This run uses the IHP SG13G2 PDK with a modified .lib file. The gates' delay, capacitance and power values were changed, so the results differ from those of the original IHP SG13G2. The other PDK files (.lef, .gds, wire RC) are unchanged.

## src/rtl/result_mux_pkg.sv

```systemverilog
// rtl/result_mux_pkg.sv - shared defaults, error-counter constants and select helper
package result_mux_pkg;
  localparam int DEF_WIDTH   = 32;
  localparam int DEF_N_UNITS = 3;
  localparam int DEF_DEPTH   = 2;
  localparam int ERR_CNT_W   = 16;
  localparam logic [ERR_CNT_W-1:0] ERR_CNT_MAX = '1;
  localparam int MAX_UNITS   = 32;

  // Clearing the lowest set bit leaves zero only for zero-hot or one-hot vectors.
  function automatic logic onehot_ok(input logic [MAX_UNITS-1:0] vec);
    return (vec & (vec - MAX_UNITS'(1))) == '0;
  endfunction
endpackage

```

## src/rtl/result_fifo.sv

```systemverilog
// rtl/result_fifo.sv - synchronous FIFO with registered head word
module result_fifo #(
  parameter int WIDTH = 32,
  parameter int DEPTH = 2
) (
  input  logic                   clk,
  input  logic                   rst_n,
  input  logic                   push,
  input  logic [WIDTH-1:0]       push_data,
  input  logic                   pop,
  output logic                   full,
  output logic                   empty,
  output logic [$clog2(DEPTH):0] count,
  output logic [WIDTH-1:0]       head_data
);
  localparam int PTR_W = $clog2(DEPTH);

  logic [PTR_W-1:0] wr_ptr_q, wr_ptr_d, rd_ptr_q, rd_ptr_d;
  logic [PTR_W:0]   count_q, count_d;
  logic [WIDTH-1:0] mem_q [DEPTH];
  logic [WIDTH-1:0] mem_d [DEPTH];
  logic [WIDTH-1:0] head_q, head_d;
  logic             do_push, do_pop;

  assign full      = (count_q == (PTR_W+1)'(DEPTH));
  assign empty     = (count_q == '0);
  assign count     = count_q;
  assign head_data = head_q;
  assign do_push   = push && !full;
  assign do_pop    = pop && !empty;

  always_comb begin
    wr_ptr_d = wr_ptr_q;
    rd_ptr_d = rd_ptr_q;
    count_d  = count_q;
    mem_d    = mem_q;
    head_d   = head_q;
    if (do_push) begin
      mem_d[wr_ptr_q] = push_data;
      wr_ptr_d        = wr_ptr_q + PTR_W'(1);
    end
    if (do_pop) begin
      rd_ptr_d = rd_ptr_q + PTR_W'(1);
    end
    if (do_push && !do_pop) begin
      count_d = count_q + (PTR_W+1)'(1);
    end else if (!do_push && do_pop) begin
      count_d = count_q - (PTR_W+1)'(1);
    end
    // Head is registered so it keeps the last shown word once the FIFO drains.
    if (count_d != '0) begin
      head_d = mem_d[rd_ptr_d];
    end
  end

  always_ff @(posedge clk or negedge rst_n) begin
    if (!rst_n) begin
      wr_ptr_q <= '0;
      rd_ptr_q <= '0;
      count_q  <= '0;
      head_q   <= '0;
      for (int i = 0; i < DEPTH; i++) begin
        mem_q[i] <= '0;
      end
    end else begin
      wr_ptr_q <= wr_ptr_d;
      rd_ptr_q <= rd_ptr_d;
      count_q  <= count_d;
      head_q   <= head_d;
      mem_q    <= mem_d;
    end
  end
endmodule

```

## src/rtl/result_mux_pipe.sv

```systemverilog
// rtl/result_mux_pipe.sv - one-hot OR-combine of unit results into a buffered stream
module result_mux_pipe
  import result_mux_pkg::*;
#(
  parameter int WIDTH   = DEF_WIDTH,
  parameter int N_UNITS = DEF_N_UNITS,
  parameter int DEPTH   = DEF_DEPTH
) (
  input  logic                 clk,
  input  logic                 rst_n,
  input  logic [N_UNITS-1:0]   in_valid,
  input  logic [WIDTH-1:0]     in_data [N_UNITS-1:0],
  output logic                 in_ready,
  output logic                 out_valid,
  output logic [WIDTH-1:0]     out_data,
  input  logic                 out_ready,
  input  logic                 err_clr,
  output logic                 err_multi,
  output logic [ERR_CNT_W-1:0] err_count
);
  localparam int CNT_W = $clog2(DEPTH) + 1;

  logic [WIDTH-1:0]     word;
  logic                 push, pop, multi_hot;
  logic                 fifo_full, fifo_empty;
  logic [CNT_W-1:0]     fifo_count;
  logic                 err_multi_q, err_multi_d;
  logic [ERR_CNT_W-1:0] err_count_q, err_count_d;

  always_comb begin
    word = '0;
    for (int i = 0; i < N_UNITS; i++) begin
      if (in_valid[i]) begin
        word = word | in_data[i];
      end
    end
  end

  assign in_ready  = (fifo_count < CNT_W'(DEPTH));
  assign push      = !fifo_full && (|in_valid);
  assign pop       = !fifo_empty && out_ready;
  assign out_valid = !fifo_empty;
  assign multi_hot = push && !onehot_ok(MAX_UNITS'(in_valid));

  result_fifo #(
    .WIDTH(WIDTH),
    .DEPTH(DEPTH)
  ) u_fifo (
    .clk      (clk),
    .rst_n    (rst_n),
    .push     (push),
    .push_data(word),
    .pop      (pop),
    .full     (fifo_full),
    .empty    (fifo_empty),
    .count    (fifo_count),
    .head_data(out_data)
  );

  // A clear coinciding with a new collision still records that collision.
  always_comb begin
    err_multi_d = err_multi_q;
    err_count_d = err_count_q;
    if (err_clr) begin
      err_multi_d = 1'b0;
      err_count_d = '0;
    end
    if (multi_hot) begin
      err_multi_d = 1'b1;
      if (err_count_d != ERR_CNT_MAX) begin
        err_count_d = err_count_d + ERR_CNT_W'(1);
      end
    end
  end

  always_ff @(posedge clk or negedge rst_n) begin
    if (!rst_n) begin
      err_multi_q <= 1'b0;
      err_count_q <= '0;
    end else begin
      err_multi_q <= err_multi_d;
      err_count_q <= err_count_d;
    end
  end

  assign err_multi = err_multi_q;
  assign err_count = err_count_q;
endmodule

```

## config.mk

```make
export PLATFORM = ihp-sg13g2
export DESIGN_NAME = result_mux_pipe
export DESIGN_NICKNAME = d
export VERILOG_FILES = /design/src/rtl/result_mux_pkg.sv /design/src/rtl/result_fifo.sv /design/src/rtl/result_mux_pipe.sv
export SDC_FILE = /design/constraint.sdc
export NUM_CORES = 1
export LEC_CHECK = 0
export BUFFER_PORTS_ARGS = -buffer_cell sg13g2_buf_2
export CORE_ASPECT_RATIO = 1.1
export CORE_MARGIN = 20
export CORE_UTILIZATION = 55
export CTS_BUF_LIST = sg13g2_buf_4
export DETAILED_ROUTE_END_ITERATION = 6
export LIB_FILES = /design/modified/sg13g2_stdcell_typ_1p20V_25C.lib
export PLACE_DENSITY = 0.89
export RECOVER_POWER = 100
export SLEW_MARGIN = 20
export SYNTH_ARGS = -nofsm -noshare
export SYNTH_HDL_FRONTEND = slang
export SYNTH_SLANG_ARGS = --single-unit
```

## constraint.sdc

```tcl
create_clock -name clk -period 0.9 [get_ports clk]
set_input_delay 0.18 -clock clk [delete_from_list [all_inputs] [get_ports clk]]
set_output_delay 0.18 -clock clk [all_outputs]
set_load 0.01 [all_outputs]
```

## ihp-sg13g2_excerpts/config.mk

```make
# Some lines of ihp-sg13g2/config.mk
# A value set with ?= is a default, which the design's own settings replace.
export DONT_USE_CELLS += \
sg13g2_lgcp_1 \
sg13g2_sighold \
sg13g2_slgcp_1 \
sg13g2_dfrbp_2
export IO_PLACER_V ?= Metal2
export IO_PLACER_H ?= Metal3
export CORE_MARGIN ?= 17.5
export PLACE_DENSITY ?= 0.65
export MIN_ROUTING_LAYER    ?= Metal2
export MAX_ROUTING_LAYER    ?= Metal5
```

## ihp-sg13g2_excerpts/tech.lef

```lef
# Some lines of ihp-sg13g2/lef/sg13g2_tech.lef
LAYER Metal1
  TYPE ROUTING ;
  DIRECTION HORIZONTAL ;
  PITCH 0.42 ;
  WIDTH 0.16 ;
END Metal1
LAYER Metal2
  TYPE ROUTING ;
  DIRECTION VERTICAL ;
  PITCH 0.48 ;
  WIDTH 0.20 ;
END Metal2
LAYER Metal3
  TYPE ROUTING ;
  DIRECTION HORIZONTAL ;
  PITCH 0.42 ;
  WIDTH 0.20 ;
END Metal3
LAYER Metal4
  TYPE ROUTING ;
  DIRECTION VERTICAL ;
  PITCH 0.48 ;
  WIDTH 0.20 ;
END Metal4
LAYER Metal5
  TYPE ROUTING ;
  DIRECTION HORIZONTAL ;
  PITCH 0.42 ;
  WIDTH 0.20 ;
END Metal5
# Some lines of ihp-sg13g2/lef/sg13g2_stdcell.lef
SITE CoreSite
  CLASS CORE ;
  SIZE 0.48 BY 3.78 ;
END CoreSite
```

## ihp-sg13g2_excerpts/setRC.tcl

```tcl
# Some lines of ihp-sg13g2/setRC.tcl
# kohm/um and pF/um, for estimates until the routed wires are extracted.
set_layer_rc -layer Metal2 -resistance 2.53519E-03 -capacitance 1.69121E-04
set_layer_rc -layer Metal3 -resistance 1.54329E-03 -capacitance 1.82832E-04
set_layer_rc -layer Metal4 -resistance 6.31424E-04 -capacitance 1.66454E-04
set_layer_rc -layer Metal5 -resistance 6.84051E-04 -capacitance 8.57431E-05
set_wire_rc -signal -resistance 2.07259E-03 -capacitance 1.73072E-04
set_wire_rc -clock -resistance 2.48603E-03 -capacitance 1.44812E-04
```

## ihp-sg13g2_excerpts/modified/cells.lib

```liberty
/* modified .lib: these are not the original PDK's values */
/* Excerpt of the modified library that the flow read. Cells: for some kinds of gate, the type with
   the most instances after synthesis of the first run. It also covers part of the worst setup path
   after layout of the first run. Some of that path's arcs have their delay table, with only the
   index points near the path's slews and loads. Where several tables fit an arc's edges, the
   slowest sets its delay; tables that set no delay on this path are left out. Further tables are
   examples, with their first few index points only. Other cells, attributes and tables are omitted.
   */
/* /design/modified/sg13g2_stdcell_typ_1p20V_25C.lib (modified) */
library (sg13g2_stdcell_typ_1p20V_25C) {
  delay_model : table_lookup;
  capacitive_load_unit (1,pf);
  leakage_power_unit : "1pW";
  time_unit : "1ns";
  voltage_unit : "1V";
  input_threshold_pct_fall : 50;
  input_threshold_pct_rise : 50;
  nom_voltage : 1.2;
  output_threshold_pct_fall : 50;
  output_threshold_pct_rise : 50;
  slew_lower_threshold_pct_fall : 20;
  slew_lower_threshold_pct_rise : 20;
  slew_upper_threshold_pct_fall : 80;
  slew_upper_threshold_pct_rise : 80;
  power_lut_template (POWER_7x7ds1) {
    variable_1 : input_transition_time;
    variable_2 : total_output_net_capacitance;
  }
  lu_table_template (TIMING_DELAY_7x7ds1) {
    variable_1 : input_net_transition;
    variable_2 : total_output_net_capacitance;
  }
  power_lut_template (passive_POWER_7x1ds1) {
    variable_1 : input_transition_time;
  }
  cell (sg13g2_a22oi_1) {
    area : 10.8486;
    cell_leakage_power : 115.258;
    pin (Y) {
      direction : "output";
      function : "!((A1*A2)+(B1*B2))";
      timing () {
        related_pin : "A1";
        timing_sense : negative_unate;
        timing_type : combinational;
        cell_rise (TIMING_DELAY_7x7ds1) {
          index_1 ("0.0186, 0.0966, 0.174");
          index_2 ("0.001, 0.0234");
          values ( \
            "0.0389342, 0.133596", \
            "0.0590602, 0.157576", \
            "0.0710284, 0.177537" \
          );
        }
      }
    }
    pin (A1) {
      direction : "input";
      capacitance : 0.00319672;
      rise_capacitance : 0.00317299;
      fall_capacitance : 0.00322045;
    }
    pin (A2) {
      direction : "input";
      capacitance : 0.00318856;
      rise_capacitance : 0.00324147;
      fall_capacitance : 0.00313566;
    }
    pin (B1) {
      direction : "input";
      capacitance : 0.00312901;
      rise_capacitance : 0.0032703;
      fall_capacitance : 0.00298772;
    }
    pin (B2) {
      direction : "input";
      capacitance : 0.00310585;
      rise_capacitance : 0.00317115;
      fall_capacitance : 0.00304056;
    }
  }
  cell (sg13g2_and2_1) {
    area : 9.072;
    cell_leakage_power : 172.013;
    pin (X) {
      direction : "output";
      function : "(A*B)";
      timing () {
        related_pin : "A";
        timing_sense : positive_unate;
        timing_type : combinational;
        cell_rise (TIMING_DELAY_7x7ds1) {
          index_1 ("0.0186, 0.0966");
          index_2 ("0.001, 0.0234, 0.039");
          values ( \
            "0.0338117, 0.0688918, 0.0911804", \
            "0.0502285, 0.085805, 0.108055" \
          );
        }
      }
    }
    pin (A) {
      direction : "input";
      capacitance : 0.00203405;
      rise_capacitance : 0.0020355;
      fall_capacitance : 0.00203259;
    }
    pin (B) {
      direction : "input";
      capacitance : 0.0020289;
      rise_capacitance : 0.0020716;
      fall_capacitance : 0.00198619;
    }
  }
  cell (sg13g2_buf_1) {
    area : 7.2576;
    cell_leakage_power : 120.246;
    pin (X) {
      direction : "output";
      function : "A";
      timing () {
        related_pin : "A";
        timing_sense : positive_unate;
        timing_type : combinational;
        cell_rise (TIMING_DELAY_7x7ds1) {
          index_1 ("0.0186, 0.0966");
          index_2 ("0.001, 0.0234, 0.039");
          values ( \
            "0.0318086, 0.0738016, 0.10169", \
            "0.0531036, 0.0955059, 0.12344" \
          );
        }
      }
    }
    pin (A) {
      direction : "input";
      capacitance : 0.00251236;
      rise_capacitance : 0.00254493;
      fall_capacitance : 0.0024798;
    }
  }
  cell (sg13g2_buf_8) {
    area : 23.5872;
    pin (X) {
      direction : "output";
      function : "A";
      timing () {
        related_pin : "A";
        timing_sense : positive_unate;
        timing_type : combinational;
        cell_rise (TIMING_DELAY_7x7ds1) {
          index_1 ("0.0186, 0.0966, 0.174");
          index_2 ("0.001, 0.1872");
          values ( \
            "0.0357571, 0.082375", \
            "0.0599542, 0.107325", \
            "0.0756966, 0.124324" \
          );
        }
      }
    }
    pin (A) {
      direction : "input";
      capacitance : 0.00950802;
      rise_capacitance : 0.00966682;
      fall_capacitance : 0.00934922;
    }
  }
  cell (sg13g2_dfrbpq_1) {
    area : 48.9888;
    cell_leakage_power : 592.199;
    pin (Q) {
      direction : "output";
      function : "IQ";
      timing () {
        related_pin : "CLK";
        timing_sense : non_unate;
        timing_type : rising_edge;
        cell_fall (TIMING_DELAY_7x7ds1) {
          index_1 ("0.0186, 0.0966");
          index_2 ("0.001, 0.0234");
          values ( \
            "0.148114, 0.200753", \
            "0.184218, 0.236979" \
          );
        }
      }
    }
    pin (CLK) {
      direction : "input";
      capacitance : 0.00254811;
      rise_capacitance : 0.0027318;
      fall_capacitance : 0.00233379;
      internal_power () {
        rise_power (passive_POWER_7x1ds1) {
          index_1 ("0.0186, 0.0966, 0.174");
          values ( \
            "0.0108259, 0.0104473, 0.0104732" \
          );
        }
      }
    }
    pin (D) {
      direction : "input";
      capacitance : 0.00130605;
      rise_capacitance : 0.00129677;
      fall_capacitance : 0.00131534;
    }
    pin (RESET_B) {
      direction : "input";
      capacitance : 0.00467973;
      rise_capacitance : 0.00468886;
      fall_capacitance : 0.00467211;
    }
    ff (IQ,IQN) {
      clear : "RESET_B'";
      clocked_on : "CLK";
      next_state : "D";
    }
  }
  cell (sg13g2_inv_1) {
    area : 5.4432;
    cell_leakage_power : 46.6224;
    pin (Y) {
      direction : "output";
      function : "!(A)";
      timing () {
        related_pin : "A";
        timing_sense : negative_unate;
        timing_type : combinational;
        cell_rise (TIMING_DELAY_7x7ds1) {
          index_1 ("0.0186, 0.0966");
          index_2 ("0.001, 0.0234");
          values ( \
            "0.0195365, 0.0806521", \
            "0.0378417, 0.12101" \
          );
        }
      }
    }
    pin (A) {
      direction : "input";
      capacitance : 0.00275275;
      rise_capacitance : 0.00280243;
      fall_capacitance : 0.00270308;
    }
  }
  cell (sg13g2_mux2_1) {
    area : 18.144;
    cell_leakage_power : 184.754;
    pin (X) {
      direction : "output";
      function : "(!S*A0)+(S*A1)";
      timing () {
        related_pin : "S";
        timing_sense : negative_unate;
        timing_type : combinational;
        when : "(A0 * !A1)";
        cell_fall (TIMING_DELAY_7x7ds1) {
          index_1 ("0.0186, 0.0966, 0.174");
          index_2 ("0.001, 0.0234, 0.039");
          values ( \
            "0.0720756, 0.106436, 0.125222", \
            "0.0894358, 0.123758, 0.142608", \
            "0.100498, 0.13476, 0.153687" \
          );
        }
      }
      internal_power () {
        related_pin : "S";
        rise_power (POWER_7x7ds1) {
          index_1 ("0.0186, 0.0966");
          index_2 ("0.001, 0.0234, 0.039");
          values ( \
            "0.00798756, 0.00832249, 0.00834669", \
            "0.00790718, 0.00822512, 0.00827651" \
          );
        }
      }
    }
    pin (A0) {
      direction : "input";
      capacitance : 0.00239127;
      rise_capacitance : 0.00242779;
      fall_capacitance : 0.00235475;
    }
    pin (A1) {
      direction : "input";
      capacitance : 0.00248076;
      rise_capacitance : 0.00251713;
      fall_capacitance : 0.0024444;
    }
    pin (S) {
      direction : "input";
      capacitance : 0.00434327;
      rise_capacitance : 0.00438307;
      fall_capacitance : 0.00430347;
    }
  }
  cell (sg13g2_nand2_1) {
    area : 7.2576;
    cell_leakage_power : 72.3086;
    pin (Y) {
      direction : "output";
      function : "!(A*B)";
      timing () {
        related_pin : "B";
        timing_sense : negative_unate;
        timing_type : combinational;
        cell_rise (TIMING_DELAY_7x7ds1) {
          index_1 ("0.0186, 0.0966");
          index_2 ("0.001, 0.0234, 0.039");
          values ( \
            "0.0172114, 0.058654, 0.0867984", \
            "0.0339538, 0.0867575, 0.115708" \
          );
        }
      }
      internal_power () {
        related_pin : "B";
        rise_power (POWER_7x7ds1) {
          index_1 ("0.0186, 0.0966");
          index_2 ("0.001, 0.0234");
          values ( \
            "0.00105498, 0.00113478", \
            "0.000972477, 0.00106115" \
          );
        }
      }
    }
    pin (A) {
      direction : "input";
      capacitance : 0.00277049;
      rise_capacitance : 0.00281053;
      fall_capacitance : 0.00273045;
    }
    pin (B) {
      direction : "input";
      capacitance : 0.002859;
      rise_capacitance : 0.00297219;
      fall_capacitance : 0.00274579;
    }
  }
  cell (sg13g2_nor2_1) {
    area : 7.2576;
    cell_leakage_power : 82.9235;
    pin (Y) {
      direction : "output";
      function : "!(A+B)";
      timing () {
        related_pin : "A";
        timing_sense : negative_unate;
        timing_type : combinational;
        cell_rise (TIMING_DELAY_7x7ds1) {
          index_1 ("0.0186, 0.0966");
          index_2 ("0.001, 0.0234");
          values ( \
            "0.0234908, 0.0968335", \
            "0.0367419, 0.114262" \
          );
        }
      }
    }
    pin (A) {
      direction : "input";
      capacitance : 0.00361841;
      rise_capacitance : 0.00358449;
      fall_capacitance : 0.00365232;
    }
    pin (B) {
      direction : "input";
      capacitance : 0.00347368;
      rise_capacitance : 0.0035614;
      fall_capacitance : 0.00338595;
    }
  }
  cell (sg13g2_o21ai_1) {
    area : 9.072;
    cell_leakage_power : 96.2464;
    pin (Y) {
      direction : "output";
      function : "!((A1+A2)*B1)";
      timing () {
        related_pin : "A1";
        timing_sense : negative_unate;
        timing_type : combinational;
        cell_rise (TIMING_DELAY_7x7ds1) {
          index_1 ("0.0186, 0.0966, 0.174");
          index_2 ("0.001, 0.0234");
          values ( \
            "0.0481259, 0.161011", \
            "0.0686508, 0.184343", \
            "0.0819965, 0.204311" \
          );
        }
      }
    }
    pin (A1) {
      direction : "input";
      capacitance : 0.00340527;
      rise_capacitance : 0.00349882;
      fall_capacitance : 0.00331171;
    }
    pin (A2) {
      direction : "input";
      capacitance : 0.00337401;
      rise_capacitance : 0.00356282;
      fall_capacitance : 0.0031852;
    }
    pin (B1) {
      direction : "input";
      capacitance : 0.00324173;
      rise_capacitance : 0.00333262;
      fall_capacitance : 0.00315084;
    }
  }
  cell (sg13g2_or2_1) {
    area : 9.072;
    cell_leakage_power : 65.4901;
    pin (X) {
      direction : "output";
      function : "(A+B)";
      timing () {
        related_pin : "A";
        timing_sense : positive_unate;
        timing_type : combinational;
        cell_fall (TIMING_DELAY_7x7ds1) {
          index_1 ("0.0186, 0.0966");
          index_2 ("0.001, 0.0234");
          values ( \
            "0.0732554, 0.124327", \
            "0.0964495, 0.148171" \
          );
        }
      }
    }
    pin (A) {
      direction : "input";
      capacitance : 0.00239469;
      rise_capacitance : 0.00238552;
      fall_capacitance : 0.00240384;
    }
    pin (B) {
      direction : "input";
      capacitance : 0.00222821;
      rise_capacitance : 0.00227849;
      fall_capacitance : 0.00217791;
    }
  }
  cell (sg13g2_xnor2_1) {
    area : 14.5152;
    pin (Y) {
      direction : "output";
      function : "!(A^B)";
      timing () {
        related_pin : "A";
        timing_sense : positive_unate;
        timing_type : combinational;
        when : "B";
        cell_rise (TIMING_DELAY_7x7ds1) {
          index_1 ("0.0186, 0.0966");
          index_2 ("0.001, 0.0234");
          values ( \
            "0.0685493, 0.132449", \
            "0.0976754, 0.162501" \
          );
        }
      }
    }
    pin (A) {
      direction : "input";
      capacitance : 0.00483474;
      rise_capacitance : 0.00486328;
      fall_capacitance : 0.0048062;
    }
    pin (B) {
      direction : "input";
      capacitance : 0.00437595;
      rise_capacitance : 0.00439426;
      fall_capacitance : 0.00435763;
    }
  }
  cell (sg13g2_xor2_1) {
    area : 14.5152;
    cell_leakage_power : 168.183;
    pin (X) {
      direction : "output";
      function : "(A^B)";
    }
    pin (A) {
      direction : "input";
      capacitance : 0.00494093;
      rise_capacitance : 0.00499974;
      fall_capacitance : 0.00488212;
    }
    pin (B) {
      direction : "input";
      capacitance : 0.00441662;
      rise_capacitance : 0.00448642;
      fall_capacitance : 0.00434683;
    }
  }
}
```

# results with the modified .lib
# Word level (Yosys, flattened, before mapping)
# Index checks and enable logic that the tools add are counted.
[word_totals] out_inout_bits=51 in_bits=103 ff_bits=117 wordCells=61
[op_classes] n_mux=18 n_eq_ne=2 magnitude_cmp=4 add_sub_neg=6 reduce_logical=18 bitwise=5
[op_table] op="$mux W32" n=7
[op_table] op="$bwmux W64" n=1
[op_table] op="$mux W64" n=1
[op_table] op="$or A32 B32 Y32" n=2
[op_table] op="$mux W16" n=3
[op_table] op="$and A3 B32 Y32" n=1
[op_table] op="$demux W32 S1" n=1
[op_table] op="$logic_not A32 Y1" n=1
[op_table] op="$add A16 B1 Y16 const B" n=1
[op_table] op="$ne A16 B16 Y1 const B" n=1
[op_table] op="$logic_and A1 B1 Y1" n=8
[op_table] op="$logic_not A1 Y1" n=5
[op_table] op="$ge A2 B2 Y1 const B" n=2
[op_table] op="$mux W2" n=2
[op_table] op="$not A1 Y2" n=2
[op_table] op="$reduce_bool A2 Y1" n=2
[op_table] op="$sub A3 B1 Y4 const B" n=1
[op_table] op="$mux W1" n=3
[op_table] op="$reduce_or A3 Y1" n=1
[op_table] op="$add A1 B1 Y1 const B" n=2
[op_table] op="$add A2 B1 Y2 const B" n=1
[op_table] op="$eq A2 B2 Y1 const B" n=1
[op_table] op="$logic_not A2 Y1" n=1
[op_table] op="$lt A2 B1 Y1 const B" n=1
[op_table] op="2 further kinds" n=2

# Logic depth before layout (Yosys ltp)
# Gate-level depths: netlist of the first run.
[depth] ltp_word=10 mapped_depth=7 depth_no_buf=5

# By module
# Synthesis of the first run repeated with hierarchy kept, for this count alone.
[unflattened] hier_cells=476 hier_area_um2=10357.2
[modules_own_cells] mod="result_fifo" cells_per_inst=265 n_inst=1 seq_area_each_um2=4898.9 area_per_inst_um2=7718.5
[modules_own_cells] mod="result_mux_pipe" cells_per_inst=211 n_inst=1 seq_area_each_um2=832.8 area_per_inst_um2=2638.7

# Worst setup path before layout of the first run
# Ideal clock, no wire load.
[synth_path] path_type="register to register" from="reg u_fifo.count_q[0] (netlist: u_fifo.count[0])" to="reg u_fifo.head_q[0] (netlist: u_fifo.head_data[0])" period_less_slack_ns=0.828 setup_ns=0.112 setup_slack_ns=0.072 required_ns=0.788 arrival_time_ns=0.716 n_path_buf=2 stages_incl_launch_ff=8 path_cell_list="dfrbpq_1 or2_1 nand2_1 xnor2_1 buf_2 buf_1 mux2_1 mux2_1"
[synth_via] elab_chain_cells=9 elab_cells_between_ends=23 cone_classes="add/sub: 2; eq/ne: 1; mux: 7; bitwise: 1; reduce/logical: 12"
[synth_lines] item="start, declared" line_no="result_fifo.sv:19" text="logic [PTR_W:0] count_q, count_d;"
[synth_lines] item="start signal, assigned" line_no="result_fifo.sv:68" text="count_q <= count_d;"
[synth_lines] item="$logic_not A2 Y1 (*)" line_no="result_fifo.sv:26" text="assign empty = (count_q == '0);"
[synth_lines] item="$logic_not A1 Y1 (*)"
[synth_lines] item="via out_valid" line_no="result_mux_pipe.sv:14" text="output logic out_valid,"
[synth_lines] item="$logic_and A1 B1 Y1" line_no="result_mux_pipe.sv:41" text="assign pop = !fifo_empty && out_ready;"
[synth_lines] item="$logic_and A1 B1 Y1 (*)" line_no="result_fifo.sv:30" text="assign do_pop = pop && !empty;"
[synth_lines] item="$mux W1" line_no="result_fifo.sv:42" text="if (do_pop) begin"
[synth_lines] item="$not A1 Y2 (implied by the code)" line_no="result_fifo.sv:52" text="head_d = mem_d[rd_ptr_d];"
[synth_lines] item="$mux W32 (implied by the code) (3 in a row)" line_no="result_fifo.sv:52"
[synth_lines] item="end signal, assigned" line_no="result_fifo.sv:61" text="head_q <= '0;"
[synth_lines] item="end signal, assigned" line_no="result_fifo.sv:69" text="head_q <= head_d;"
[synth_lines] item="end, declared" line_no="result_fifo.sv:22" text="logic [WIDTH-1:0] head_q, head_d;"
# Mark *: on every way through the listed nets, which the timed path passes. The rest lies on a longest branch. The select of a mux whose other input is x is not followed.
# A chain may end at the register's enable or synchronous reset.

# Worst setup path in the final report of the first run
[layout_path] from="reg u_fifo.count_q[0] (netlist: u_fifo.count[0])" to="reg u_fifo.head_q[7] (netlist: u_fifo.head_data[7])"
[layout_via] elab_chain_cells=9 elab_cells_between_ends=23 cone_classes="add/sub: 2; eq/ne: 1; mux: 7; bitwise: 1; reduce/logical: 12"
[layout_lines] item="$eq A2 B2 Y1 / $logic_not A2 Y1 (equally long branches)" line_no="result_fifo.sv:25, result_fifo.sv:26"
[layout_lines] item="$logic_not A1 Y1 (on tied branches)"
[layout_lines] item="$logic_and A1 B1 Y1 (on tied branches)" line_no="result_mux_pipe.sv:40, result_mux_pipe.sv:41"
[layout_lines] item="$logic_and A1 B1 Y1 (on tied branches)" line_no="result_fifo.sv:29, result_fifo.sv:30"
[layout_lines] item="$logic_not A1 Y1 / $mux W1 (equally long branches)" line_no="result_fifo.sv:47, result_fifo.sv:42"
[layout_lines] item="$logic_and A1 B1 Y1 / $not A1 Y2 (equally long branches)" line_no="result_fifo.sv:47, result_fifo.sv:52"
[layout_lines] item="$mux W2 / $mux W32 (equally long branches)" line_no="result_fifo.sv:47, result_fifo.sv:52"
[layout_lines] item="$mux W2 / $mux W32 (equally long branches)" line_no="result_fifo.sv:45, result_fifo.sv:52"
[layout_lines] item="$reduce_bool A2 Y1 / $mux W32 (equally long branches)" line_no="result_fifo.sv:51, result_fifo.sv:52"
# Parallel ways exist; a longest one is shown, timed or not. The select of a mux whose other input is x is not followed.

# The excerpt's cells in the synthesized netlist of the first run
[synth_cells_by_type] lib_cell="mux2_1" n=128 total_area_um2=2322.4
[synth_cells_by_type] lib_cell="dfrbpq_1" n=117 total_area_um2=5731.7
[synth_cells_by_type] lib_cell="nand2_1" n=69 total_area_um2=500.8
[synth_cells_by_type] lib_cell="a22oi_1" n=32 total_area_um2=347.2
[synth_cells_by_type] lib_cell="buf_1" n=18 total_area_um2=130.6
[synth_cells_by_type] lib_cell="nor2_1" n=11 total_area_um2=79.8
[synth_cells_by_type] lib_cell="o21ai_1" n=9 total_area_um2=81.6
[synth_cells_by_type] lib_cell="and2_1" n=5 total_area_um2=45.4
[synth_cells_by_type] lib_cell="inv_1" n=5 total_area_um2=27.2
[synth_cells_by_type] lib_cell="xor2_1" n=3 total_area_um2=43.5
[synth_cells_by_type] lib_cell="or2_1" n=2 total_area_um2=18.1
[synth_cells_by_type] lib_cell="buf_8" n=1 total_area_um2=23.6
[synth_cells_by_type] lib_cell="xnor2_1" n=1 total_area_um2=14.5
[synth_cells_by_type] lib_cell="other types (19)" n=80 total_area_um2=896.3
[synth_cells_by_type] lib_cell="total" n=481 total_area_um2=10262.9

# Cell delays on the worst setup path of the routed design of the first run
# Extracted parasitics: loads include the wires, and delays are computed at the effective capacitance, not at the whole load.
[layout_path_start] path_type="register to register" launch_clk_at_ns=0.2271
[layout_path_arcs] lib_cell="dfrbpq_1" arc="CLK -> Q" edges="rise -> fall" input_wire_delay_ns=0.0000 in_slew_ns=0.0207 load_pF=0.0166 arc_delay_ns=0.1857
[layout_path_arcs] lib_cell="or2_1" arc="A -> X" edges="fall -> fall" input_wire_delay_ns=0.0002 in_slew_ns=0.0566 load_pF=0.0074 arc_delay_ns=0.0993
[layout_path_arcs] lib_cell="nand2_1" arc="B -> Y" edges="fall -> rise" input_wire_delay_ns=0.0000 in_slew_ns=0.0314 load_pF=0.0062 arc_delay_ns=0.0300
[layout_path_arcs] lib_cell="xnor2_1" arc="A -> Y" edges="rise -> rise" input_wire_delay_ns=0.0000 in_slew_ns=0.0256 load_pF=0.0035 arc_delay_ns=0.0783
[layout_path_arcs] lib_cell="buf_1" arc="A -> X" edges="rise -> rise" input_wire_delay_ns=0.0000 in_slew_ns=0.0560 load_pF=0.0139 arc_delay_ns=0.0662
[layout_path_arcs] lib_cell="buf_8" arc="A -> X" edges="rise -> rise" input_wire_delay_ns=0.0001 in_slew_ns=0.0416 load_pF=0.0446 arc_delay_ns=0.0537
[layout_path_arcs] lib_cell="buf_2" arc="A -> X" edges="rise -> rise" input_wire_delay_ns=0.0006 in_slew_ns=0.0224 load_pF=0.0484 arc_delay_ns=0.0829
[layout_path_arcs] lib_cell="mux2_1" arc="S -> X" edges="rise -> fall" input_wire_delay_ns=0.0008 in_slew_ns=0.0674 load_pF=0.0064 arc_delay_ns=0.0912
[layout_path_arcs] lib_cell="mux2_1" arc="A0 -> X" edges="fall -> fall" input_wire_delay_ns=0.0001 in_slew_ns=0.0226 load_pF=0.0051 arc_delay_ns=0.0584
[layout_path_end] arrival_time_ns=0.9747 required_ns=1.0227 setup_slack_ns=0.0480

# results with the modified .lib
==> results of run 1 <==
## sequential cells by signal, summed over array words and instances (netlist names)
| register | flops |
|---|---|
| u_fifo.head_data | 32 |
| err_multi | 1 |
| u_fifo.count | 2 |
| u_fifo.mem_q | 64 |
| u_fifo.rd_ptr_q | 1 |
| err_count | 16 |
| u_fifo.wr_ptr_q | 1 |
## through the flow
step	worst slack [ns]	hold WS, ns
finish	0.0480	0.0944
global route	0.00828	0.0742
CTS	0.0403	0.0771
detailed placement	-0.0141	0.240
global placement	0.0325	0.239
floorplan	0.0718	0.234
## Yosys cell counts
master    count
dfrbpq_1    117
a21o_1        2
nor4_2        3
buf_8         1
xor2_1        3
nor2_1       11
and3_1        1
nand2b_1      3
or2_1         2
nand3_1       5
buf_2        12
a22oi_1      32
nand3b_1      1
nand2_2       1
nor3_2        3
nand2_1      69
inv_16        1
a21oi_1      18
and4_1        3
and2_1        5
mux2_2        1
mux2_1      128
nor2b_1       5
buf_4         4
or4_1         1
nor4_1        1
xnor2_1       1
nor3_1        8
nand4_1       7
o21ai_1       9
inv_1         5
buf_1        18
## cell type report
cell class | count | area, um2 | share of cell area [%]
Clock buffer | 49 | 711 | 5.59
Clock inverter | 11 | 59.9 | 0.470
Inverter | 6 | 61.7 | 0.485
Multi-Input combinational cell | 323 | 4150 | 32.6
Sequential cell | 117 | 5730 | 45.0
Timing Repair Buffer | 231 | 2010 | 15.8
## metal layers
layer	part of all wire, %	GRT usage, %	routed length (um)
Metal5	0.057	0	13
Metal4	2.7	0.277	619
Metal3	41	14.7	9350
Metal2	56	26.7	13000
## worst register-to-register path, stage delays in order (launching register included)
cell      delay [ns]
dfrbpq_1        0.19
or2_1           0.10
nand2_1         0.03
xnor2_1         0.08
buf_1           0.07
buf_8           0.05
buf_2           0.08
mux2_1          0.09
mux2_1          0.06
## logic make-up after synthesis
logic type | count (synthesis) | synth area share (%)
multiplexers | 129 | 22.8
XOR/XNOR | 4 | 0.566
AO/OA/AOI/OAI | 61 | 6.02
AND/OR/NAND/NOR | 129 | 11.0
flip-flops | 117 | 55.8
buffers and inverters | 41 | 3.73
## final timing paths
kind / cells after the start / slack [ns] / end
worst max-delay path: 8 / 0.05 / u_fifo.head_data[7]
worst min-delay path: 2 / 0.09 / u_fifo.count[1]
worst max register to register: 8 / 0.05 / u_fifo.head_data[7]
worst min register to register: 1 / 0.25 / u_fifo.mem_q[49]
max in group asynchronous: 3 / 0.39 / u_fifo.head_data[6]
min in group asynchronous: 2 / 0.28 / u_fifo.head_data[29]
## layout by cell type (no fill, tap or decap), drive strengths merged, types with 3 or more instances in the layout
master,netlist,layout
a21oi,18,18
nand2b,3,3
nor2,11,11
and2,5,5
a22oi,32,32
o21ai,9,9
nand4,7,7
and4,3,3
inv,6,17
mux2,129,129
nor3,11,11
dfrbpq,117,117
nand3,5,5
nor4,4,4
xor2,3,3
nor2b,5,5
nand2,70,70
buf,35,280
## power breakdown
| group | switching (mW) | internal [mW] | total [mW] |
|---|---|---|---|
| Sequential | 0.528 | 9.89 | 10.4 |
| Clock | 1.43 | 1.87 | 3.30 |
| Combinational | 2.25 | 3.02 | 5.27 |
## what timing repair did
action,in CTS,in global routing
endpoints found under the setup margin,0,5
gates resized for setup,0,2
setup buffers,0,3
==> flow_metrics.env, run 1 <==
export IMPL_ir_worst_vdd_mv=32.0
export IMPL_min_path_type="in2reg"
export IMPL_dpl_cell_area_um2=12100
export IMPL_path_buf_inv=3
export IMPL_holdCritStartpoint="out_ready"
export IMPL_cts_root_buf="buf_4"
export IMPL_via_count=4606
export IMPL_final_util_pct=70.0
export IMPL_dp_hpwl_mm=17.7
export IMPL_relSlewSlack_pct=92.9
export IMPL_cpMostUsedCell="mux2_1"
export IMPL_grt_setup_unrepaired="false"
export IMPL_cts_made_buffers=49
export IMPL_drt_total_wl_mm=22.9
export IMPL_nFillCells=832
export IMPL_die_area_um2=31200
export IMPL_clk_pin_slew_worst_paths_ns=0.02
export IMPL_critPathMaxStageDelay_ns=0.19
export IMPL_fmax_ghz=1.17
export IMPL_power_leakage_nw=490
export IMPL_worst_setup_path_type="reg2reg"
export IMPL_cp_top_family="buffers and inverters"
export IMPL_final_nets=831
export IMPL_drv_fanout=1
export IMPL_r2r_start="u_fifo.count[0]"
export IMPL_ioPinCount=154
export IMPL_period_minus_slack_ns=0.852
export IMPL_grt_pass1_vias=4840
export IMPL_setup_viol=0
export IMPL_core_area_um2=18200
export IMPL_ys_types=32
export IMPL_first_pass_iters=4
export IMPL_p_total_mw=19.0
export IMPL_cp_slowest_cell="dfrbpq_1"
export IMPL_drt_wirelength_per_cell_um=31.1
export IMPL_seq_area_frac_synth_pct=55.8
export IMPL_syn_nets=584
export IMPL_maxCapViolations=0
export IMPL_drtIter0Drc=274
export IMPL_portBuffers=153
export IMPL_syn_inst=481
export IMPL_diodes=0
export IMPL_clk_latency_ns=0.24
export IMPL_crit_arrival_ns=0.97
export IMPL_setup_worst_path_start="u_fifo.count[0]"
export IMPL_ctsHoldBuffers=0
export IMPL_drive_gt1_share_pct=24.3
export IMPL_gp_congestion=0.569
export IMPL_powerDensity_nw_per_um2=1490
export IMPL_design_area_um2=12700
export IMPL_cts_sinks=117
export IMPL_grt_util_all_layers_pct=10.1
export IMPL_crit_chain="or2_1, nand2_1, xnor2_1, buf_1, buf_8, buf_2, mux2_1, mux2_1"
export IMPL_synth_area_top_cells="dfrbpq_1, mux2_1, nand2_1, a22oi_1, a21oi_1"
export IMPL_die_y_um=183
export IMPL_period_share_pct=94.7
export IMPL_gr_total_overflow=0
export IMPL_rows=37
export IMPL_cts_buffer_depth=3
export IMPL_end_kind="register"
export IMPL_ys_ff_latch=117
export IMPL_netlist_area_um2=10300
export IMPL_drc=0
export IMPL_antenna_found_initial=0
export IMPL_ant_nets=0
export IMPL_slew_viol_final=0
export IMPL_synth_top_area_cell="dfrbpq_1"
export IMPL_dp_cells=674
export IMPL_crit_required_ns=1.02
export IMPL_synth_top_area_share_pct=55.8
export IMPL_path_max_fanout=7
export IMPL_setup_tns_ns=0
export IMPL_floorplan_initialDensity_pct=56.4
export IMPL_die_x_um=170
export IMPL_start_kind="register"
export IMPL_htreeDepth=5
export IMPL_cts_tree="done"
export IMPL_grt_start_max_net_pins=17
export IMPL_yosysWarnings=1
export IMPL_avgSynthCellArea_um2=21.3
export IMPL_areaGrowthSynthToFinish_pct=24.0
export IMPL_taps=0
export IMPL_violations="max-fanout violations"
export IMPL_viasPerCell=6.25
export IMPL_tightest_slew_ns=0.178
export IMPL_status="complete, but fails checks"
export IMPL_finalHoldViolations=0
export IMPL_finClkSkew_ns=0.00806
export IMPL_grt_pass1_wl_mm=35.0
export IMPL_stdcell_count=737
Power figures use the tool's default switching activity.
==> run 2: changes to the inputs <==
--- a/config.mk
+++ b/config.mk
@@ -14,6 +14,7 @@
 export LIB_FILES = /design/modified/sg13g2_stdcell_typ_1p20V_25C.lib
 export PLACE_DENSITY = 0.89
 export RECOVER_POWER = 100
+export REMOVE_ABC_BUFFERS = 1
 export SLEW_MARGIN = 20
 export SYNTH_ARGS = -nofsm -noshare
 export SYNTH_HDL_FRONTEND = slang
# results with the modified .lib
==> run 2 against run 1 <==
  * Sequential cell count unchanged
  * Combinational power decreased by 1%
  * Worst hold slack got worse by 0.011 ns
  * The run still ends with max-fanout violations unresolved
  * Non-clock buffer count increased by 10
  * Clock power about the same
==> flow_metrics.env, run 2 (same netlist as run 1, synthesis figures left out) <==
export IMPL_portBuffers=153
export IMPL_drt_wirelength_per_cell_um=31.6
export IMPL_whs_ns=0.0839
export IMPL_grt_pass1_wl_mm=36.0
export IMPL_clk_pin_slew_worst_paths_ns=0.02
export IMPL_cts_made_buffers=49
export IMPL_powerDensity_nw_per_um2=1490
export IMPL_fmax_ghz=1.17
export IMPL_setup_viol=0
export IMPL_cp_slowest_cell="dfrbpq_1"
export IMPL_worst_setup_path_type="reg2reg"
export IMPL_min_path_type="in2reg"
export IMPL_ir_worst_vdd_mv=40.0
export IMPL_dpl_cell_area_um2=12100
export IMPL_drc=0
export IMPL_core_area_um2=18200
export IMPL_preCtsSetupSlack_ns=-0.0762
export IMPL_maxCapViolations=0
export IMPL_grt_util_all_layers_pct=10.3
export IMPL_routed_wl_metal3_mm=9.16
export IMPL_period_minus_slack_ns=0.853
export IMPL_cts_tree="done"
export IMPL_drtIter0Drc=264
export IMPL_path_max_fanout=7
export IMPL_nFillCells=809
export IMPL_crit_arrival_ns=0.97
export IMPL_ioPinCount=154
export IMPL_drive_gt1_share_pct=24.2
export IMPL_slew_viol_final=0
export IMPL_gr_total_overflow=0
export IMPL_dp_hpwl_mm=18.1
export IMPL_wl_metal2_mm=13.4
export IMPL_drt_total_wl_mm=23.6
export IMPL_metal4_length_mm=1.02
export IMPL_taps=0
export IMPL_die_y_um=183
export IMPL_clk_latency_ns=0.23
export IMPL_diodes=0
export IMPL_ant_nets=0
export IMPL_start_kind="register"
export IMPL_final_cell_mix="mux2_1, buf_1, dfrbpq_1"
export IMPL_via_count=4748
export IMPL_period_share_pct=94.8
export IMPL_final_nets=841
export IMPL_cts_sinks=117
export IMPL_final_util_pct=70.2
export IMPL_critPathMaxStageDelay_ns=0.20
export IMPL_rows=37
export IMPL_crit_chain="inv_1, nor3_2, buf_1, mux2_1, mux2_1, mux2_1"
export IMPL_drv_fanout=1
export IMPL_first_pass_iters=4
export IMPL_status="complete, but fails checks"
export IMPL_worst_slack_ns=0.0472
export IMPL_finClkSkew_ns=0.00662
export IMPL_floorplan_initialDensity_pct=56.4
export IMPL_cts_root_buf="buf_4"
export IMPL_gp_congestion=0.562
export IMPL_cts_buffer_depth=3
export IMPL_antenna_found_initial=0
export IMPL_viasPerCell=6.36
export IMPL_die_x_um=170
export IMPL_die_area_um2=31200
export IMPL_design_area_um2=12800
export IMPL_grt_start_max_net_pins=17
export IMPL_cpMostUsedCell="mux2_1"
export IMPL_regMostFlops="u_fifo.mem_q"
export IMPL_violations="max-fanout violations"
export IMPL_finalHoldViolations=0
export IMPL_largest_reg_flops=64
export IMPL_crit_required_ns=1.02
export IMPL_areaGrowthSynthToFinish_pct=24.5
export IMPL_power_leakage_nw=493
export IMPL_layout_cells_most_common="mux2_1"
export IMPL_end_kind="register"
export IMPL_grt_pass1_vias=4888
export IMPL_tightest_slew_ns=0.153
export IMPL_p_total_mw=19.0
export IMPL_relSlewSlack_pct=93.9
export IMPL_htreeDepth=5
run 2: cell count changes in the layout (fill, tap and decap cells not counted):
cell / change
buf_1: +7
dfrbpq_2: +1
nor4_1: +2
dfrbpq_1: -1
buf_2: +4
nor4_2: -2
buf_4: -1
run 2: layout make-up:
type                            count  area (um2)  area share [%]
Inverter                            6        61.7           0.483
Sequential cell                   117        5730            44.9
Clock inverter                     11        59.9           0.469
Multi-Input combinational cell    323        4130            32.3
Timing Repair Buffer              241        2080            16.3
Clock buffer                       49         711            5.57
run 2: power breakdown:
group	total, mW	switching (mW)	internal, mW
clock network	3.32	1.45	1.87
logic	5.21	2.27	2.95
registers	10.5	0.568	9.89
total	19.0	4.29	14.7
run 2: routing by layer:
metal	GRT usage, %	share of wire [%]	vias to the layer above
Metal1	-	-	2336
Metal2	28.6	57	2245
Metal3	14.1	39	167
Metal4	0.438	4.3	0
Metal5	0	0	-
run 2: through the flow:
step | TNS (ns) | std cells
after global placement | 0 | 683
final | 0 | 747
after floorplan | -18.62 | 446
after CTS | 0 | 743
after detailed placement | -0.225 | 683
after global routing | -0.00669 | 747
run 2: final timing paths:
kind / from / endpoint / slack [ns] / cells past startpoint
worst max-delay path: u_fifo.wr_ptr_q / u_fifo.head_data[24] / 0.05 / 6
max in group asynchronous: rst_n / err_count[7] / 0.38 / 3
worst max register to register: u_fifo.wr_ptr_q / u_fifo.head_data[24] / 0.05 / 6
min in group asynchronous: rst_n / u_fifo.mem_q[56] / 0.21 / 1
worst min-delay path: err_clr / err_count[1] / 0.08 / 2
worst min register to register: u_fifo.mem_q[13] / u_fifo.mem_q[13] / 0.25 / 1
run 2: critical path, delay by kind of cell, from the launching register on:
family	cells	cell delay, ns
buf+inv	2	0.19
flops	1	0.20
mux	3	0.22
simple gates	1	0.13
run 2: timing repair:
item,in CTS,in global routing
gates resized for setup,0,2
hold buffers,0,0
endpoints found under the hold margin,0,0
setup buffers,0,4
setup endpoints to repair,0,7
==> run 3: changes to the inputs <==
==> constraint.sdc (replaced) <==
create_clock -name clk -period 0.9 [get_ports clk]
set_input_delay 0.18 -clock clk [delete_from_list [all_inputs] [get_ports clk]]
set_output_delay 0.18 -clock clk [all_outputs]
set_load 0.05 [all_outputs]
# results with the modified .lib
==> run 3 against run 2 <==
  * The flow still finishes with violations (max-fanout violations)
  * First-iteration DRC count shrank 5.3%
  * Critical path depth unchanged
  * Utilization rose by 0.10 points
  * Final cell count is the same
  * Global-route usage decreased by 0.21 points
  * Register-to-register slack barely moved
==> flow_metrics.env, run 3 (same netlist as run 1, synthesis figures left out) <==
export IMPL_status="complete, but fails checks"
export IMPL_violations="max-fanout violations"
export IMPL_cts_buffer_depth=3
export IMPL_ant_nets=0
export IMPL_drv_fanout=1
export IMPL_grt_setup_unrepaired="false"
export IMPL_viasPerCell=6.24
export IMPL_grt_util_all_layers_pct=10.1
export IMPL_grt_pass1_wl_mm=35.3
export IMPL_layout_cells_most_common="mux2_1"
export IMPL_drt_total_wl_mm=23.3
export IMPL_crit_arrival_ns=0.97
export IMPL_dp_cells=684
export IMPL_final_nets=841
export IMPL_p_total_mw=20.1
export IMPL_slew_viol_final=0
export IMPL_period_share_pct=95.0
export IMPL_crit_required_ns=1.02
export IMPL_cts_tree="done"
export IMPL_cts_made_buffers=49
export IMPL_die_y_um=183
export IMPL_grt_start_max_net_pins=17
export IMPL_min_path_type="in2reg"
export IMPL_dp_hpwl_mm=18.0
export IMPL_portBuffers=153
export IMPL_end_kind="register"
export IMPL_taps=0
export IMPL_regMostFlops="u_fifo.mem_q"
export IMPL_cts_root_buf="buf_4"
export IMPL_relSlewSlack_pct=93.3
export IMPL_largest_reg_flops=64
export IMPL_htreeDepth=5
export IMPL_drive_gt1_share_pct=24.2
export IMPL_drtIter0Drc=250
export IMPL_first_pass_iters=4
export IMPL_stdcell_count=747
export IMPL_path_max_fanout=8
export IMPL_gr_total_overflow=0
export IMPL_final_cell_mix="mux2_1, buf_1, dfrbpq_1"
export IMPL_cts_sinks=117
export IMPL_die_x_um=170
export IMPL_maxCapViolations=0
export IMPL_grt_pass1_vias=4789
export IMPL_ir_worst_vdd_mv=28.8
export IMPL_ioPinCount=154
export IMPL_rows=37
export IMPL_areaGrowthSynthToFinish_pct=24.7
export IMPL_ctsHoldBuffers=0
export IMPL_finClkSkew_ns=0.00762
export IMPL_start_kind="register"
export IMPL_clk_latency_ns=0.23
export IMPL_whs_ns=0.0857
export IMPL_via_count=4661
export IMPL_worst_setup_path_type="reg2reg"
export IMPL_drc=0
export IMPL_power_leakage_nw=489
export IMPL_die_area_um2=31200
export IMPL_antenna_found_initial=0
export IMPL_drt_wirelength_per_cell_um=31.2
export IMPL_floorplan_initialDensity_pct=56.4
export IMPL_fmax_ghz=1.17
export IMPL_nFillCells=806
export IMPL_setup_viol=0
export IMPL_gp_congestion=0.562
export IMPL_clk_pin_slew_worst_paths_ns=0.02
export IMPL_period_minus_slack_ns=0.855
export IMPL_powerDensity_nw_per_um2=1570
export IMPL_core_area_um2=18200
export IMPL_tightest_slew_ns=0.167
export IMPL_finalHoldViolations=0
export IMPL_diodes=0
-- run 3: cell types whose count changed in the layout (fill, tap and decap cells not counted) --
cell,change
buf_1,+1
buf_2,-1
dfrbpq_1,+1
dfrbpq_2,-1
nor4_1,-2
nor4_2,+2
-- run 3: stage by stage --
stage,area (um2),TNS (ns),worst slack [ns],util [%]
detailed placement,12100,-0.0873,-0.0299,66.6
finish,12800,0,0.0450,70.3
global route,12800,0,0.00557,70.3
floorplan,9940,-22.64,-0.705,-
CTS,12900,0,0.0241,70.8
global placement,12100,0,0.00535,66.6
-- run 3: worst paths after layout --
| path | startpoint | to | slack [ns] | cells past startpoint |
|---|---|---|---|---|
| min in group asynchronous | rst_n | u_fifo.mem_q[56] | 0.22 | 1 |
| setup reg to reg | u_fifo.count[0] | u_fifo.head_data[7] | 0.04 | 6 |
| max in group asynchronous | rst_n | err_count[2] | 0.37 | 3 |
| hold reg to reg | u_fifo.mem_q[45] | u_fifo.mem_q[45] | 0.25 | 1 |
| setup / recovery | u_fifo.count[0] | u_fifo.head_data[7] | 0.04 | 6 |
| hold / removal | err_clr | err_count[8] | 0.09 | 2 |
-- run 3: cell type report --
type / instances / area (um2) / share of cell area (%)
Inverter: 6 / 61.7 / 0.482
Clock buffer: 49 / 711 / 5.56
Multi-Input combinational cell: 323 / 4150 / 32.5
Timing Repair Buffer: 241 / 2080 / 16.2
Sequential cell: 117 / 5730 / 44.8
Clock inverter: 11 / 59.9 / 0.468
-- run 3: metal layers --
layer	part of all wire (%)	up-vias	routed length, um	GRT usage [%]
Metal1	-	2334	-	-
Metal2	57	2188	13200	27.5
Metal3	39	137	9180	14.2
Metal4	3.9	2	906	0.438
Metal5	0.0043	-	1	0
-- run 3: critical path: stages (launching register included) --
cell and delay (ns):
dfrbpq_1 0.19, nor2b_2 0.06, nor3_2 0.13, buf_1 0.15
mux2_1 0.11, mux2_1 0.06, mux2_1 0.05
-- run 3: what timing repair did --
action,in CTS,in global routing
resized for setup,0,1
setup buffers,0,3
setup endpoints to repair,0,6
-- run 3: where the power goes --
group | total [mW] | switching, mW | internal [mW]
Combinational | 6.30 | 3.35 | 2.95
Sequential | 10.4 | 0.546 | 9.89
Clock | 3.32 | 1.45 | 1.87
Total | 20.1 | 5.35 | 14.7
